===== src/rtl/interboard_tx_pkg.sv =====
// Shared types for the board-to-board transmit path: FSM state encodings and
// the {type,number} message layout.
package interboard_tx_pkg;

  localparam int TYPE_W   = 3;
  localparam int NUM_W    = 5;
  localparam int MSG_BITS = TYPE_W + NUM_W;

  typedef enum logic [1:0] {
    TX_IDLE         = 2'd0,
    TX_REQ          = 2'd1,
    TX_WAIT_ACK_LOW = 2'd2,
    TX_DONE         = 2'd3
  } tx_state_e;

  // Field order on the wire: type in the upper bits, number in the lower bits.
  typedef struct packed {
    logic [TYPE_W-1:0] msg_type;
    logic [NUM_W-1:0]  number;
  } tx_msg_t;

  function automatic logic [MSG_BITS-1:0] pack_msg(input logic [TYPE_W-1:0] t,
                                                   input logic [NUM_W-1:0]  n);
    tx_msg_t m;
    m.msg_type = t;
    m.number   = n;
    return m;
  endfunction

endpackage


===== src/rtl/interboard_tx_if.sv =====
// Controller request, peer handshake and status signals of the transmit block.
// master = the transmitter, slave = its surroundings (controller + peer).
interface interboard_tx_if
  import interboard_tx_pkg::*;
#(
  parameter int MSG_W = 8
);
  logic              ctrl_en;
  logic [TYPE_W-1:0] ctrl_msg_type;
  logic [NUM_W-1:0]  ctrl_number;
  logic              transmit;
  logic              inter_ready;
  logic              tx_request;
  logic [MSG_W-1:0]  tx_data;
  logic              rx_ack;
  logic              busy;
  logic              overrun;
  logic              tx_timeout;

  modport master (
    input  ctrl_en, ctrl_msg_type, ctrl_number, transmit, rx_ack,
    output inter_ready, tx_request, tx_data, busy, overrun, tx_timeout
  );

  modport slave (
    output ctrl_en, ctrl_msg_type, ctrl_number, transmit, rx_ack,
    input  inter_ready, tx_request, tx_data, busy, overrun, tx_timeout
  );
endinterface


===== src/rtl/ack_synchronizer.sv =====
// STAGES-deep flop chain bringing an asynchronous handshake line into clk.
// clr is a synchronous clear; shared by the transmit and receive sides.
module ack_synchronizer #(
  parameter int STAGES = 2
) (
  input  logic clk,
  input  logic rst,
  input  logic clr,
  input  logic d,
  output logic q
);
  logic [STAGES-1:0] sync_q;

  always_ff @(posedge clk or negedge rst) begin
    if (!rst)     sync_q <= '0;
    else if (clr) sync_q <= '0;
    else          sync_q <= {sync_q[STAGES-2:0], d};
  end

  assign q = sync_q[STAGES-1];
endmodule


===== src/rtl/interboard_tx.sv =====
// Board-to-board transmitter: 4-phase req/ack send of one {type,number} message.
// Optional ack timeout abort: define INTERBOARD_TX_TIMEOUT_EN.
module interboard_tx
  import interboard_tx_pkg::*;
#(
  parameter int MSG_W          = 8,
  parameter int SYNC_STAGES    = 2,
  parameter int TIMEOUT_CYCLES = 1000000
) (
  input  logic            clk,
  input  logic            rst,
  input  logic            interboard_rst,
  interboard_tx_if.master io
);

  if (SYNC_STAGES < 2 || TIMEOUT_CYCLES < 2) begin : g_param_chk
    $error("interboard_tx: SYNC_STAGES and TIMEOUT_CYCLES must be at least 2");
  end

  logic ack_s;

  ack_synchronizer #(.STAGES(SYNC_STAGES)) u_ack_sync (
    .clk (clk),
    .rst (rst),
    .clr (interboard_rst),
    .d   (io.rx_ack),
    .q   (ack_s)
  );

  tx_state_e        state;
  logic             req_q;
  logic             ready_q;
  logic             busy_q;
  logic             ovr_q;
  logic [MSG_W-1:0] data_q;

`ifdef INTERBOARD_TX_TIMEOUT_EN
  localparam int CNT_W = $clog2(TIMEOUT_CYCLES);

  logic [CNT_W-1:0] cnt;
  logic             to_q;
  logic             active;
  logic             leave;
  logic             expired;

  assign active  = (state == TX_REQ) || (state == TX_WAIT_ACK_LOW);
  assign leave   = ((state == TX_REQ) && ack_s) || ((state == TX_WAIT_ACK_LOW) && !ack_s);
  assign expired = active && (cnt == CNT_W'(TIMEOUT_CYCLES - 1));

  // Counter restarts on every state change so each handshake phase gets a full window.
  always_ff @(posedge clk or negedge rst) begin
    if (!rst) begin
      cnt  <= '0;
      to_q <= 1'b0;
    end else if (interboard_rst) begin
      cnt  <= '0;
      to_q <= 1'b0;
    end else begin
      to_q <= expired;
      cnt  <= (active && !leave && !expired) ? cnt + 1'b1 : '0;
    end
  end

  assign io.tx_timeout = to_q;
`else
  assign io.tx_timeout = 1'b0;
`endif

  always_ff @(posedge clk or negedge rst) begin
    if (!rst) begin
      state   <= TX_IDLE;
      req_q   <= 1'b0;
      data_q  <= '0;
      ready_q <= 1'b0;
      busy_q  <= 1'b0;
      ovr_q   <= 1'b0;
    end else if (interboard_rst) begin
      state   <= TX_IDLE;
      req_q   <= 1'b0;
      data_q  <= '0;
      ready_q <= 1'b0;
      busy_q  <= 1'b0;
      ovr_q   <= 1'b0;
    end else begin
      ready_q <= 1'b0;
      // Includes the DONE edge that emits inter_ready: still busy there.
      if (io.ctrl_en && state != TX_IDLE) ovr_q <= 1'b1;

      unique case (state)
        TX_IDLE: begin
          if (io.ctrl_en && io.transmit) begin
            data_q <= MSG_W'(pack_msg(io.ctrl_msg_type, io.ctrl_number));
            req_q  <= 1'b1;
            busy_q <= 1'b1;
            state  <= TX_REQ;
          end
        end
        TX_REQ: begin
          if (ack_s) begin
            req_q <= 1'b0;
            state <= TX_WAIT_ACK_LOW;
          end
        end
        TX_WAIT_ACK_LOW: begin
          if (!ack_s) state <= TX_DONE;
        end
        TX_DONE: begin
          // Completion is held back until the game FSM is back in a sending state.
          if (io.transmit) begin
            ready_q <= 1'b1;
            busy_q  <= 1'b0;
            state   <= TX_IDLE;
          end
        end
        default: state <= TX_IDLE;
      endcase

`ifdef INTERBOARD_TX_TIMEOUT_EN
      if (expired) begin
        req_q  <= 1'b0;
        busy_q <= 1'b0;
        state  <= TX_IDLE;
      end
`endif
    end
  end

  assign io.tx_request  = req_q;
  assign io.tx_data     = data_q;
  assign io.inter_ready = ready_q;
  assign io.busy        = busy_q;
  assign io.overrun     = ovr_q;

endmodule

===== src/flat_wrapper.sv =====
// flat-port wrapper written by rule: the top's interface ports become plain ports
module interboard_tx_flat import interboard_tx_pkg::*;
#(
  parameter int MSG_W          = 8,
  parameter int SYNC_STAGES    = 2,
  parameter int TIMEOUT_CYCLES = 1000000
)
  (clk, rst, interboard_rst, io_ctrl_en, io_ctrl_msg_type, io_ctrl_number, io_transmit, io_rx_ack, io_inter_ready, io_tx_request, io_tx_data, io_busy, io_overrun, io_tx_timeout);
  interboard_tx_if #(.MSG_W(MSG_W)) io_i ();
  input  logic clk;
  input  logic rst;
  input  logic interboard_rst;
  input wire logic [$bits(io_i.ctrl_en)-1:0] io_ctrl_en;
  input wire logic [$bits(io_i.ctrl_msg_type)-1:0] io_ctrl_msg_type;
  input wire logic [$bits(io_i.ctrl_number)-1:0] io_ctrl_number;
  input wire logic [$bits(io_i.transmit)-1:0] io_transmit;
  input wire logic [$bits(io_i.rx_ack)-1:0] io_rx_ack;
  output wire logic [$bits(io_i.inter_ready)-1:0] io_inter_ready;
  output wire logic [$bits(io_i.tx_request)-1:0] io_tx_request;
  output wire logic [$bits(io_i.tx_data)-1:0] io_tx_data;
  output wire logic [$bits(io_i.busy)-1:0] io_busy;
  output wire logic [$bits(io_i.overrun)-1:0] io_overrun;
  output wire logic [$bits(io_i.tx_timeout)-1:0] io_tx_timeout;
  assign io_i.ctrl_en = io_ctrl_en;
  assign io_i.ctrl_msg_type = io_ctrl_msg_type;
  assign io_i.ctrl_number = io_ctrl_number;
  assign io_i.transmit = io_transmit;
  assign io_i.rx_ack = io_rx_ack;
  assign io_inter_ready = io_i.inter_ready;
  assign io_tx_request = io_i.tx_request;
  assign io_tx_data = io_i.tx_data;
  assign io_busy = io_i.busy;
  assign io_overrun = io_i.overrun;
  assign io_tx_timeout = io_i.tx_timeout;
  interboard_tx #(.MSG_W(MSG_W), .SYNC_STAGES(SYNC_STAGES), .TIMEOUT_CYCLES(TIMEOUT_CYCLES)) u_core (.clk(clk), .rst(rst), .interboard_rst(interboard_rst), .io(io_i));
endmodule

===== config.mk =====
export PLATFORM = ihp-sg13g2
export DESIGN_NAME = interboard_tx_flat
export DESIGN_NICKNAME = d
export VERILOG_FILES = /design/src/rtl/interboard_tx_pkg.sv /design/src/rtl/interboard_tx_if.sv /design/src/rtl/ack_synchronizer.sv /design/src/rtl/interboard_tx.sv /design/src/flat_wrapper.sv
export SDC_FILE = /design/constraint.sdc
export NUM_CORES = 1
export LEC_CHECK = 0
export BUFFER_PORTS_ARGS = -buffer_cell sg13g2_buf_4
export CORE_AREA = 17 17 80 83
export DETAILED_ROUTE_END_ITERATION = 7
export DIE_AREA = 0 0 97 100
export PLACE_DENSITY_LB_ADDON = 0.12
export SLEW_MARGIN = 20
export SYNTH_ARGS = -nofsm -noshare
export SYNTH_HDL_FRONTEND = slang
export SYNTH_SLANG_ARGS = --single-unit

===== constraint.sdc =====
create_clock -name clk -period 1.55 [get_ports clk]
set_clock_uncertainty 0.1 [all_clocks]
set_input_delay 0.155 -clock clk [delete_from_list [all_inputs] [get_ports clk]]
set_output_delay 0.155 -clock clk [all_outputs]
set_load 0.01 [all_outputs]

After elaboration in Yosys (flattened, before gate mapping)
Index checks and enable logic that the tools add are counted.
Word-level totals
  register bits: 16
  input port bits: 14
  word-level logic and storage cells: 49
Operators by class
  eq/ne operators: 7
  muxes and demuxes: 22
  reductions and logical operators: 13
Operators with widths (number)
  $mux 8: 3
  $mux 2: 6
  $mux 1: 10
  $ne 3x3->1 const B: 3
  $pmux 2 s4: 1
  $reduce_bool 2->1: 4
  $reduce_and 3->1: 2
  $reduce_bool 3->1: 2
  $eq 2x2->1 const B: 2
  $pmux 1 s2: 2
  $reduce_and 4->1: 1
  $ne 3x2->1 const B: 1
  $eq 2x1->1 const B: 1
  $logic_and 1x1->1: 2
  $logic_not 2->1: 1
  $reduce_and 2->1: 1

Depth between registers and ports, before layout
Gate-level depths: netlist of run 1.
  word-level depth: 4
  depth in mapped cells: 5
  mapped depth without buffers: 3

Modules after synthesis
A second synthesis of run 1 with hierarchy kept.
Unflattened totals
  cell total of the unflattened synthesis: 72
  area, all modules: 1389.8 µm²
By module, submodules not included
  interboard_tx: times used 1, cells an instance 68, area an instance 1273.7 µm², seq. area each 685.8 µm²
  ack_synchronizer: times used 1, cells an instance 4, area an instance 116.1 µm², seq. area each 98.0 µm²

Least setup slack after synthesis of run 1
No wires, ideal clock.
  path type: reg2reg
  start: register u_core.state[1]
  end: register u_core.data_q[1], in the netlist u_core.io.tx_data[1]
  setup time: 0.124 ns
  arrival: 0.650 ns
  data required time: 1.326 ns
  path slack: 0.677 ns
  stages on the path, launching flop included: 6
  cells stage by stage: dfrbpq_1 > nand3b_1 > buf_4 > buf_16 > nand3b_1 > a21oi_1
Between the ends
  word-level cells in the longest chain between the ends: 3
RTL lines
  from (decl): RTL line interboard_tx.sv:30  | tx_state_e state;
  from (signal assigned): RTL line interboard_tx.sv:71  | state <= TX_IDLE;
  from (signal assigned): RTL line interboard_tx.sv:78  | state <= TX_IDLE;
  from (signal assigned): RTL line interboard_tx.sv:95  | state <= TX_REQ;
  $logic_not 2->1: RTL line interboard_tx.sv:89  | unique case (state)
  $reduce_bool 2->1 (no line)
  $reduce_and 2->1 (no line)
  to (signal assigned): RTL line interboard_tx.sv:92  | data_q <= MSG_W'(pack_msg(io.ctrl_msg_type, io.ctrl_number));
  to (decl): RTL line interboard_tx.sv:35  | logic [MSG_W-1:0] data_q;
Every way passes these cells.
A chain may end at the register's enable or synchronous reset.

Worst setup path after layout of run 1
  start: register u_core.state[1]
  end: register u_core.data_q[6], in the netlist u_core.io.tx_data[6]
Same word-level chain as after synthesis.

==> results of run 1 <==
through the flow:
stage	hold WS [ns]	total power, mW	instance area [µm²]	utilization [%]
after floorplan	0.108	0.652	1430	-
after global placement	0.149	0.686	1710	45.3
after detailed placement	0.151	0.687	1710	45.3
after CTS	0.00942	0.839	1750	46.5
after global routing	0.00181	0.867	1770	46.9
final	0.0210	0.830	1770	46.9
layout make-up:
class                           instances  area share, %
Sequential cell                        16           44.3
Multi-Input combinational cell         45           25.4
Timing Repair Buffer                   35           25.1
Clock buffer                            5           2.56
Inverter                                5           2.25
Tie cell                                1          0.410
synthesized netlist by cell type:
library cell | instances | area [µm²]
nand2_1 | 2 | 14.5
nor3_1 | 1 | 9.07
tielo | 1 | 7.26
xor2_1 | 1 | 14.5
buf_4 | 1 | 14.5
buf_2 | 1 | 9.07
nand2b_2 | 1 | 14.5
inv_1 | 4 | 21.8
nor2b_1 | 4 | 36.3
nor2_1 | 1 | 7.26
nand3b_1 | 7 | 88.9
a21oi_1 | 12 | 109
buf_8 | 1 | 23.6
o21ai_1 | 11 | 99.8
or3_1 | 2 | 25.4
nand2b_1 | 1 | 9.07
a22oi_1 | 2 | 21.7
buf_1 | 1 | 7.26
dfrbpq_1 | 16 | 784
inv_8 | 1 | 18.1
buf_16 | 2 | 90.7
state kept, by name, summed over array words and instances (netlist names):
name                      count
u_core.io.busy                1
u_core.io.inter_ready         1
u_core.io.tx_request          1
u_core.u_ack_sync.sync_q      2
u_core.io.tx_data             8
u_core.state                  2
u_core.io.overrun             1
logic make-up (layout without fill, tap and decap cells):
group                     after synthesis  count (layout)  share of synthesized area [%]
DFF                                    16              16                           55.0
buffers and inverters                  11              45                           13.0
xor gates and xnor gates                1               1                           1.02
AOI/OAI and AO/OA                      25              25                           16.2
other                                   1               1                          0.509
and+or+nand+nor                        19              19                           14.4
report_power, final:
part           internal, mW  switching (mW)
clock                0.0637          0.0872
sequential            0.580         0.00940
combinational        0.0496          0.0401
total                 0.693           0.137
critical path: cells and delay by family, from the launching register on:
| family | cells | cell delay (ns) |
|---|---|---|
| buf+inv | 1 | 0.17 |
| flops | 1 | 0.24 |
| simple gates | 2 | 0.33 |
| compound gates | 1 | 0.07 |
layer usage:
| layer | global-route usage, % | vias to the layer above | routed length [µm] |
|---|---|---|---|
| Metal3 | 6.91 | 2 | 1270 |
| Metal4 | 0 | 0 | 13 |
| Metal1 | - | 328 | - |
| Metal5 | 0 | - | 0 |
| Metal2 | 10.7 | 253 | 1310 |
layout by cell type, fill, tap and decap left out:
master         instances
a21oi_1               12
xor2_1                 1
nor3_1                 1
nor2_1                 1
nand2b_1               1
nand2_1                2
inv_1                  4
inv_8                  1
nor2b_1                4
o21ai_1               11
nand3b_1               7
dlygate4sd3_1          1
buf_4                 25
dfrbpq_1              16
nand2b_2               1
tielo                  1
buf_2                  5
a22oi_1                2
or3_1                  2
buf_1                  9
worst max-delay path by stage:
stage	startpoint	to	slack [ns]	cells past startpoint
2_1_floorplan	u_core.state[1]	u_core.io.tx_data[1]	0.68	5
3_3_place_gp	u_core.state[0]	u_core.state[0]	0.57	4
3_5_place_dp	u_core.state[1]	u_core.io.busy	0.54	4
4_1_cts	u_core.state[1]	u_core.io.tx_data[6]	0.50	4
5_1_grt	u_core.state[1]	u_core.io.tx_data[3]	0.41	4
6_report	u_core.state[1]	u_core.io.tx_data[6]	0.51	4
==> summary.txt, run 1 <==
Status
  – Outcome: finished clean

Route
  – Avg WL per Cell: 24.2 µm
  – Total Routed Length: 2.59 mm
  – Residual DRC count: 0
  – DR iter-0 viols: 43
  – Vias: 583
  – Remaining antenna violation count: 0
  – Drt first pass iters: 3
  – Drt via density: 5.45

Die
  – Io pins: 27
  – Core area: 3770 µm²
  – Tap cell instance count: 0
  – Die H: 100 µm
  – Cell Rows: 16
  – Area of the die: 9700 µm²
  – Die width: 97 µm
  – Starting Density: 37.8%

STA
  – Max-fanout violation count: 0
  – Crit share post-route: 67.1%
  – Fmax: 962 MHz
  – Worst slew pin tran: 0.205 ns
  – Max Slew Vio Count: 0
  – Post-layout minimum cycle time: 1.04 ns
  – Setup violations, final: 0
  – RSZ-0062 raised after global routing: false
  – Fin. Hold Viols: 0
  – Fin worst setup slack: 0.510 ns
  – Max_slew headroom: 91.8%
  – Setup TNS: 0 ns

Clock network
  – CTS hold repair buffers: 0
  – Max clock buf depth: 2
  – Clk slew on worst S/H paths: 0.05 ns
  – Post-CTS Setup Inserts: 0
  – Clk Latency, worst-skew pair: 0.18 ns
  – TritonCTS Sinks: 16
  – H-tree depth: 2
  – Post_cts resized: 0
  – Clock root cell: buf_2
  – Num CTS Buffers: 5
  – CTS tree: built

Setup path
  – Critical Path RT: 1.51 ns
  – Reg2Reg Setup Slack: 0.51 ns
  – Crit-path max FO: 8
  – RR Endpoint: u_core.io.tx_data[6]
  – Reg2Reg Depth: 4
  – CP max stage delay: 0.24 ns
  – CP Cell Sequence: nand3b_1 > buf_1 > or3_1 > a21oi_1
  – Worst setup path class: flop to flop
  – Reg2reg start: u_core.state[1]
  – CP Launch Type: flop
  – Crit. End Element: flop
  – WP data arrival: 1.00 ns
  – Crit path max-delay cell type: dfrbpq_1

Min path
  – Hold Crit Class: primary input to flop
  – Worst Hold Path EP: u_core.io.tx_data[5]
  – Hold Crit Depth: 2
  – Hold_sp: interboard_rst

Global routing
  – Initial antenna violation count: 0
  – Number of global-route vias before repair: 654
  – Global route total overflow: 0
  – All-Layer GR Usage: 4.27%
  – First-pass GRT wire length: 4.07 mm
  – Pin count of the biggest net entering global routing: 9

Finish
  – Nets@finish: 123
  – Diodes inserted: 0
  – FF/Latch Area: 784 µm²
  – Fillers: 227
  – Share of layout cells above drive strength 1: 29.9%
  – Final cell count without fillers: 107
  – P&R area growth vs syn: 24.2%
  – Multi-input logic area: 450 µm²

Power and ir drop
  – Static Leak: 136 nW
  – Peak supply drop: 2.73 mV
  – Pwr Density: 469 nW/µm²

Placement
  – Port buffer count: 25
  – Gpl congestion: 0.472
  – Placed cell count: 101
  – DP HPWL: 2.09 mm
  – Dpl ws: 0.538 ns

Synth
  – Mapped Cells: 73
  – Syn nets: 87
  – Yosys reg bits: 16
  – Yosys Warn Count: 1
  – Synth cell types: 21
  – Mean post-synth cell area: 19.5 µm²
  – Sequential fraction of the synthesis area: 55.0%
  – Cell Area, Synth: 1430 µm²

Run
  – Maxcap violations: 0
Note: power is estimated with default switching activity, not from simulation.
==> run 2: changes to the inputs <==
--- a/config.mk
+++ b/config.mk
@@ -5,6 +5,7 @@
 export SDC_FILE = /design/constraint.sdc
 export NUM_CORES = 1
 export LEC_CHECK = 0
+export ABC_AREA = 1
 export BUFFER_PORTS_ARGS = -buffer_cell sg13g2_buf_4
 export CORE_AREA = 17 17 80 83
 export DETAILED_ROUTE_END_ITERATION = 7
==> constraint.sdc (replaced) <==
create_clock -name clk -period 1.1 [get_ports clk]
set_clock_uncertainty 0.1 [all_clocks]
set_input_delay 0.11 -clock clk [delete_from_list [all_inputs] [get_ports clk]]
set_output_delay 0.11 -clock clk [all_outputs]
set_load 0.01 [all_outputs]
==> run 2 against run 1 <==
Compared with the run above:
- combinational power rose to 4.4 times the previous value
- synthesized cell count is 16% higher
- non-clock buffer count rose by 8
- total power is 90% higher
- via count rose by 7.9%
- wire length fell by 2.4%
- global-route usage unchanged
- sequential cell count unchanged
- critical path type is now primary input to flop
- critical endpoint is now u_core.u_ack_sync.sync_q[0]
- largest cell class unchanged
==> summary.txt, run 2 <==
Clock network
  – CTS tree: built
  – Num CTS Buffers: 5 (unchanged)
  – Clk slew on worst S/H paths: 0.05 ns (about the same)
  – Clock root cell: buf_2
  – Post-CTS Setup Inserts: 0 (unchanged)
  – TritonCTS Sinks: 16 (unchanged)
  – Max clock buf depth: 2 (unchanged)
  – H-tree depth: 2 (unchanged)
  – Clk Latency, worst-skew pair: 0.18 ns (about the same)

Synth
  – Top FF cell, synth: dfrbpq_1
  – Syn nets: 99 (+14%)
  – Mean post-synth cell area: 16.5 µm² (-16%)
  – Cell with the most instances after synthesis: dfrbpq_1
  – Yosys reg bits: 16 (unchanged)
  – Top post-synthesis cells by count: dfrbpq_1 (16), nand2_1 (13), inv_1 (12)
  – Post-synth top area share: 56.0% (+0.99 points)
  – Yosys top cell by area: dfrbpq_1
  – Mapped Cells: 85 (+16%)
  – Yosys Warn Count: 1 (unchanged)
  – Synth top area cells: dfrbpq_1 (56%), nand3_1 (7.1%), nand2_1 (6.7%)
  – Sequential fraction of the synthesis area: 56.0% (+0.99 points)
  – Cell Area, Synth: 1400 µm² (-1.8%)
  – Synth cell types: 21 (unchanged)

Placement
  – Port buffer count: 25 (unchanged)
  – Gpl congestion: 0.483 (+2.4%)
  – DP HPWL: 1.98 mm (-5.2%)

Global routing
  – All-Layer GR Usage: 4.27% (unchanged)
  – Initial antenna violation count: 0 (unchanged)
  – Pin count of the biggest net entering global routing: 9 (unchanged)
  – Global route total overflow: 0 (unchanged)
  – Number of global-route vias before repair: 716 (+9.5%)
  – First-pass GRT wire length: 4.34 mm (+6.7%)

Die
  – Starting Density: 37.1% (-0.67 points)
  – Core area: 3770 µm² (unchanged)
  – Area of the die: 9700 µm² (unchanged)
  – Io pins: 27 (unchanged)
  – Cell Rows: 16 (unchanged)
  – Die width: 97 µm (unchanged)
  – Tap cell instance count: 0 (unchanged)
  – Die H: 100 µm (unchanged)

Finish
  – Nets@finish: 145 (+18%)
  – Diodes inserted: 0 (unchanged)
  – Post-Route Utilization: 51.7% (+4.8 points)
  – Share of layout cells above drive strength 1: 27.9% (-2.0 points)
  – Max reg flops: 8 (unchanged)
  – Fillers: 226 (-0.44%)
  – Most common library cell in the layout ignoring fill and taps: buf_4
  – P&R area growth vs syn: 39.4%
  – Most frequent cells in the layout: buf_4 (25), dfrbpq_1 (16), nand2_1 (13), inv_1 (12)

Setup path
  – WP data arrival: 0.98 ns (-0.02 ns)
  – Crit. End Element: flop
  – Crit-path max FO: 1 (-7)
  – Critical Path RT: 1.06 ns (-0.45 ns)
  – CP Launch Type: primary input
  – Worst setup path class: primary input to flop

Route
  – Vias: 629 (+7.9%)
  – Remaining antenna violation count: 0 (unchanged)
  – Total Routed Length: 2.53 mm (-2.4%)
  – Drt first pass iters: 4 (+1)
  – Avg WL per Cell: 19.6 µm (-19%)
  – Residual DRC count: 0 (unchanged)
  – Drt via density: 4.88 (-11%)
  – DR iter-0 viols: 17 (-60%)

Power and ir drop
  – Peak supply drop: 3.23 mV (+18%)
  – Pwr Density: 809 nW/µm² (+73%)
  – Static Leak: 127 nW (-7.1%)

STA
  – Setup TNS: 0 ns (unchanged)
  – Max_slew headroom: 91.0% (-0.88 points)
  – RSZ-0062 raised after global routing: false
  – Crit share post-route: 92.8%
  – Post-layout minimum cycle time: 1.02 ns
  – Max Slew Vio Count: 0 (unchanged)
  – Max-fanout violation count: 0 (unchanged)
  – Worst slew pin tran: 0.227 ns (+0.0220 ns)
  – Fmax: 979 MHz
  – Setup violations, final: 0 (unchanged)
  – Fin. Hold Viols: 0 (unchanged)

Min path
  – Hold Crit Class: primary input to flop

Run
  – Maxcap violations: 0 (unchanged)

Status
  – Outcome: finished clean
[run 2: cell types whose count changed after synthesis, sizes merged, moves of 2 or more]
cell,change
a21oi,-10
a22oi,-2
buf,-2
inv,+8
nand2,+12
nand3,+11
nand3b,-6
nor2,+4
or3,-2
[run 2: timing repair]
item,4_1_cts,5_1_grt
hold endpoints to repair,10,1
hold buffers,10,1
setup endpoints to repair,0,7
resized for setup,0,2
[run 2: metrics by stage]
stage                     area, µm²  std cells  hold WS (ns)  setup WS (ns)  power (mW)
after CTS                      1930        128       0.00146         0.0735        1.59
final                          1950        129       0.00953         0.0787        1.58
after floorplan                1400         85        0.0628          0.159        1.20
after detailed placement       1720        113         0.154         0.0953        1.36
after global placement         1720        113         0.153          0.112        1.36
after global routing           1950        129      0.000539         0.0138        1.67
[run 2: final cells by class]
type | count | area [µm²] | area share [%]
clock buffers | 5 | 45.4 | 2.32
inverters | 13 | 72.6 | 3.72
multi-input cells | 51 | 446 | 22.9
flip-flops and latches | 16 | 784 | 40.1
tie cells | 1 | 7.26 | 0.372
repair buffers | 43 | 597 | 30.6
[run 2: path summary, 6_finish.rpt]
check / endpoint / slack, ns / startpoint / cells past startpoint
setup / recovery: u_core.u_ack_sync.sync_q[0] / 0.08 / io_rx_ack / 4
hold / removal: u_core.io.tx_data[0] / 0.01 / io_ctrl_number[0] / 3
setup reg to reg: u_core.state[1] / 0.12 / u_core.state[0] / 8
hold reg to reg: u_core.u_ack_sync.sync_q[1] / 0.17 / u_core.u_ack_sync.sync_q[0] / 1
max in group asynchronous: u_core.io.tx_data[7] / 0.62 / rst / 2
min in group asynchronous: u_core.io.inter_ready / 0.25 / rst / 2
[run 2: critical path: stages]
cell	delay, ns
dlygate4sd3_1	0.35
buf_4	0.08
nor2b_1	0.08
dlygate4sd3_1	0.36
[run 2: report_power, final]
| part | internal, mW | switching, mW |
|---|---|---|
| sequential | 0.937 | 0.0428 |
| combinational | 0.208 | 0.183 |
| clock | 0.0897 | 0.119 |
[run 2: cell families (layout without fill, tap and decap cells)]
family / Yosys count / count (layout) / share of synthesized area [%]
AND/OR/NAND/NOR: 39 / 39 / 24.1
buffers and inverters: 17 / 61 / 11.7
flip-flops: 16 / 16 / 56.0
AO/OA/AOI/OAI: 12 / 12 / 7.77
other: 1 / 1 / 0.518
[run 2: layer usage]
layer   vias to the layer above  global-route usage, %  wire [µm]
Metal1                      367                      -          -
Metal2                      262                   10.6       1390
Metal3                        0                   6.99       1140
Metal4                        0                      0          0
Metal5                        -                      0          0
==> run 3: changes to the inputs <==
==> constraint.sdc (replaced) <==
create_clock -name clk -period 1 [get_ports clk]
set_clock_uncertainty 0.1 [all_clocks]
set_input_delay 0.1 -clock clk [delete_from_list [all_inputs] [get_ports clk]]
set_output_delay 0.1 -clock clk [all_outputs]
set_load 0.01 [all_outputs]
==> run 3 against run 2 <==
Compared with the run above:
- critical path depth is 4 higher
- largest power group unchanged
- critical path type is now flop to flop
- die area unchanged
- register-to-register slack worse by 0.08 ns
- core utilization is 1.2 points higher
- critical endpoint is now u_core.state[0]
==> summary.txt, run 3 (same netlist as run 2, synthesis figures left out) <==
Status
  – Outcome: finished clean

Die
  – Cell Rows: 16 (unchanged)
  – Io pins: 27 (unchanged)
  – Die width: 97 µm (unchanged)
  – Tap cell instance count: 0 (unchanged)
  – Area of the die: 9700 µm² (unchanged)
  – Die H: 100 µm (unchanged)
  – Core area: 3770 µm² (unchanged)
  – Starting Density: 37.1% (unchanged)

Setup path
  – CP Launch Type: flop
  – Reg2Reg Depth: 8 (unchanged)
  – WP data arrival: 0.94 ns (-0.04 ns)
  – Reg2Reg Setup Slack: 0.04 ns (-0.08 ns)
  – Reg2reg start: u_core.state[0]
  – Crit. End Element: flop
  – CP startpoint: u_core.state[0]
  – RR Endpoint: u_core.state[0]
  – Crit-path max FO: 6 (+5)
  – Critical Path RT: 0.97 ns (-0.09 ns)
  – Worst setup path class: flop to flop

Clock network
  – Max clock buf depth: 2 (unchanged)
  – H-tree depth: 2 (unchanged)
  – TritonCTS Sinks: 16 (unchanged)
  – Num CTS Buffers: 5 (unchanged)
  – Clk slew on worst S/H paths: 0.06 ns (about the same)
  – Clk Latency, worst-skew pair: 0.19 ns (about the same)
  – CTS tree: built
  – Post-CTS Setup Inserts: 0 (unchanged)
  – Clock root cell: buf_2

Min path
  – Hold Crit Depth: 3 (unchanged)
  – Hold Crit Class: primary input to flop
  – Hold_sp: io_ctrl_en
  – Worst Hold Path EP: u_core.io.overrun

Route
  – Vias: 662 (+5.2%)
  – Avg WL per Cell: 20.9 µm (+6.8%)
  – Metal2 Routed Length: 1.49 mm (+6.7%)
  – Drt via density: 5.02 (+2.9%)
  – Remaining antenna violation count: 0 (unchanged)
  – Metal4 Wirelength: 77 µm (+77 µm)
  – Routed wl Metal3: 1.20 mm (+5.5%)
  – DR iter-0 viols: 29 (+12)
  – Drt first pass iters: 4 (unchanged)
  – Total Routed Length: 2.76 mm (+9.2%)
  – Residual DRC count: 0 (unchanged)

Power and ir drop
  – Peak supply drop: 6.12 mV (+89%)
  – Design Power: 1.79 mW (+13%)
  – Static Leak: 125 nW (-1.3%)
  – Pwr Density: 897 nW/µm² (+11%)

Finish
  – Max reg flops: 8 (unchanged)
  – FF/Latch Area: 787 µm² (+0.46%)
  – Nets@finish: 148 (+2.1%)
  – Diodes inserted: 0 (unchanged)
  – P&R area growth vs syn: 42.5%
  – Share of layout cells above drive strength 1: 31.8% (+3.9 points)
  – Most frequent cells in the layout: buf_4 (25), dfrbpq_1 (14), nand2_1 (12), inv_1 (12), dlygate4sd3_1 (12)
  – Multi-input logic area: 450 µm² (+0.81%)
  – Most common library cell in the layout ignoring fill and taps: buf_4
  – Fillers: 224 (-0.88%)

Global routing
  – Number of global-route vias before repair: 748 (+4.5%)
  – All-Layer GR Usage: 4.64% (+0.37 points)
  – Global route total overflow: 0 (unchanged)
  – First-pass GRT wire length: 4.62 mm (+6.5%)
  – Initial antenna violation count: 0 (unchanged)
  – Pin count of the biggest net entering global routing: 9 (unchanged)

STA
  – Setup violations, final: 0 (unchanged)
  – Fmax: 1040 MHz
  – Max Slew Vio Count: 0 (unchanged)
  – Crit share post-route: 96.5%
  – Fin. Hold Viols: 0 (unchanged)
  – Max_slew headroom: 91.5% (+0.57 points)
  – Post-layout minimum cycle time: 0.965 ns
  – Max-fanout violation count: 0 (unchanged)
  – Worst slew pin tran: 0.213 ns (-0.0143 ns)
  – Setup TNS: 0 ns (unchanged)
  – RSZ-0062 raised after global routing: true

Run
  – Maxcap violations: 0 (unchanged)

Placement
  – DP HPWL: 2.05 mm (+3.5%)
  – Port buffer count: 25 (unchanged)
  – Gpl congestion: 0.489 (+1.3%)
## run 3: cell count changes in the layout (fill, tap and decap cells not counted)
cell,delta
dlygate4sd3_1,+1
dfrbpq_2,+2
buf_2,+3
buf_1,-1
dfrbpq_1,-2
nand2_2,+1
nand2_1,-1
## run 3: layout make-up
cell class,count,area share [%]
tie,1,0.364
inverter,13,3.64
multi-input combinational,51,22.5
sequential,16,39.5
timing repair buffer,46,31.7
clock buffer,5,2.27
## run 3: timing repair
action / in CTS / in global routing
resized for setup: 0 / 6
hold endpoints to repair: 13 / 0
setup endpoints to repair: 0 / 12
hold buffers: 12 / 0
## run 3: stage by stage
step	hold WS [ns]	worst slack, ns	instances	area, µm²	utilization, %
detailed placement	0.151	0.0285	115	1740	46.2
global placement	0.150	0.0305	115	1740	46.2
CTS	0.000768	0.00836	132	1980	52.5
global route	0.0201	-0.0240	132	2000	52.9
finish	0.0124	0.0352	132	2000	52.9
floorplan	0.0528	0.0591	85	1400	-
## run 3: critical path, cell delays in order, from the launching register on
cell      delay [ns]
dfrbpq_2        0.20
buf_2           0.10
nand2_1         0.04
inv_1           0.05
nand2_1         0.04
nor2b_2         0.15
nand2_2         0.07
nand2_1         0.04
nand2_1         0.06
## run 3: metal layers
metal / share of wire (%) / vias up / global-route usage [%]
Metal1: - / 373 / -
Metal2: 54 / 270 / 11.6
Metal3: 43 / 19 / 7.52
Metal4: 2.8 / 0 / 0
Metal5: 0 / - / 0
## run 3: worst max path at each step
stage | slack (ns) | endpoint | cells after the start
3_5_place_dp | 0.03 | u_core.io.tx_data[4] | 6
5_1_grt | -0.02 | u_core.state[1] | 7
2_1_floorplan | 0.06 | u_core.io.tx_data[1] | 7
6_report | 0.04 | u_core.state[0] | 8
3_3_place_gp | 0.03 | u_core.state[0] | 8
4_1_cts | 0.008 | u_core.io.tx_data[4] | 6
## run 3: power by group
part | switching [mW] | internal, mW | total (mW)
logic | 0.224 | 0.245 | 0.469
clock network | 0.143 | 0.0989 | 0.242
registers | 0.0431 | 1.04 | 1.08
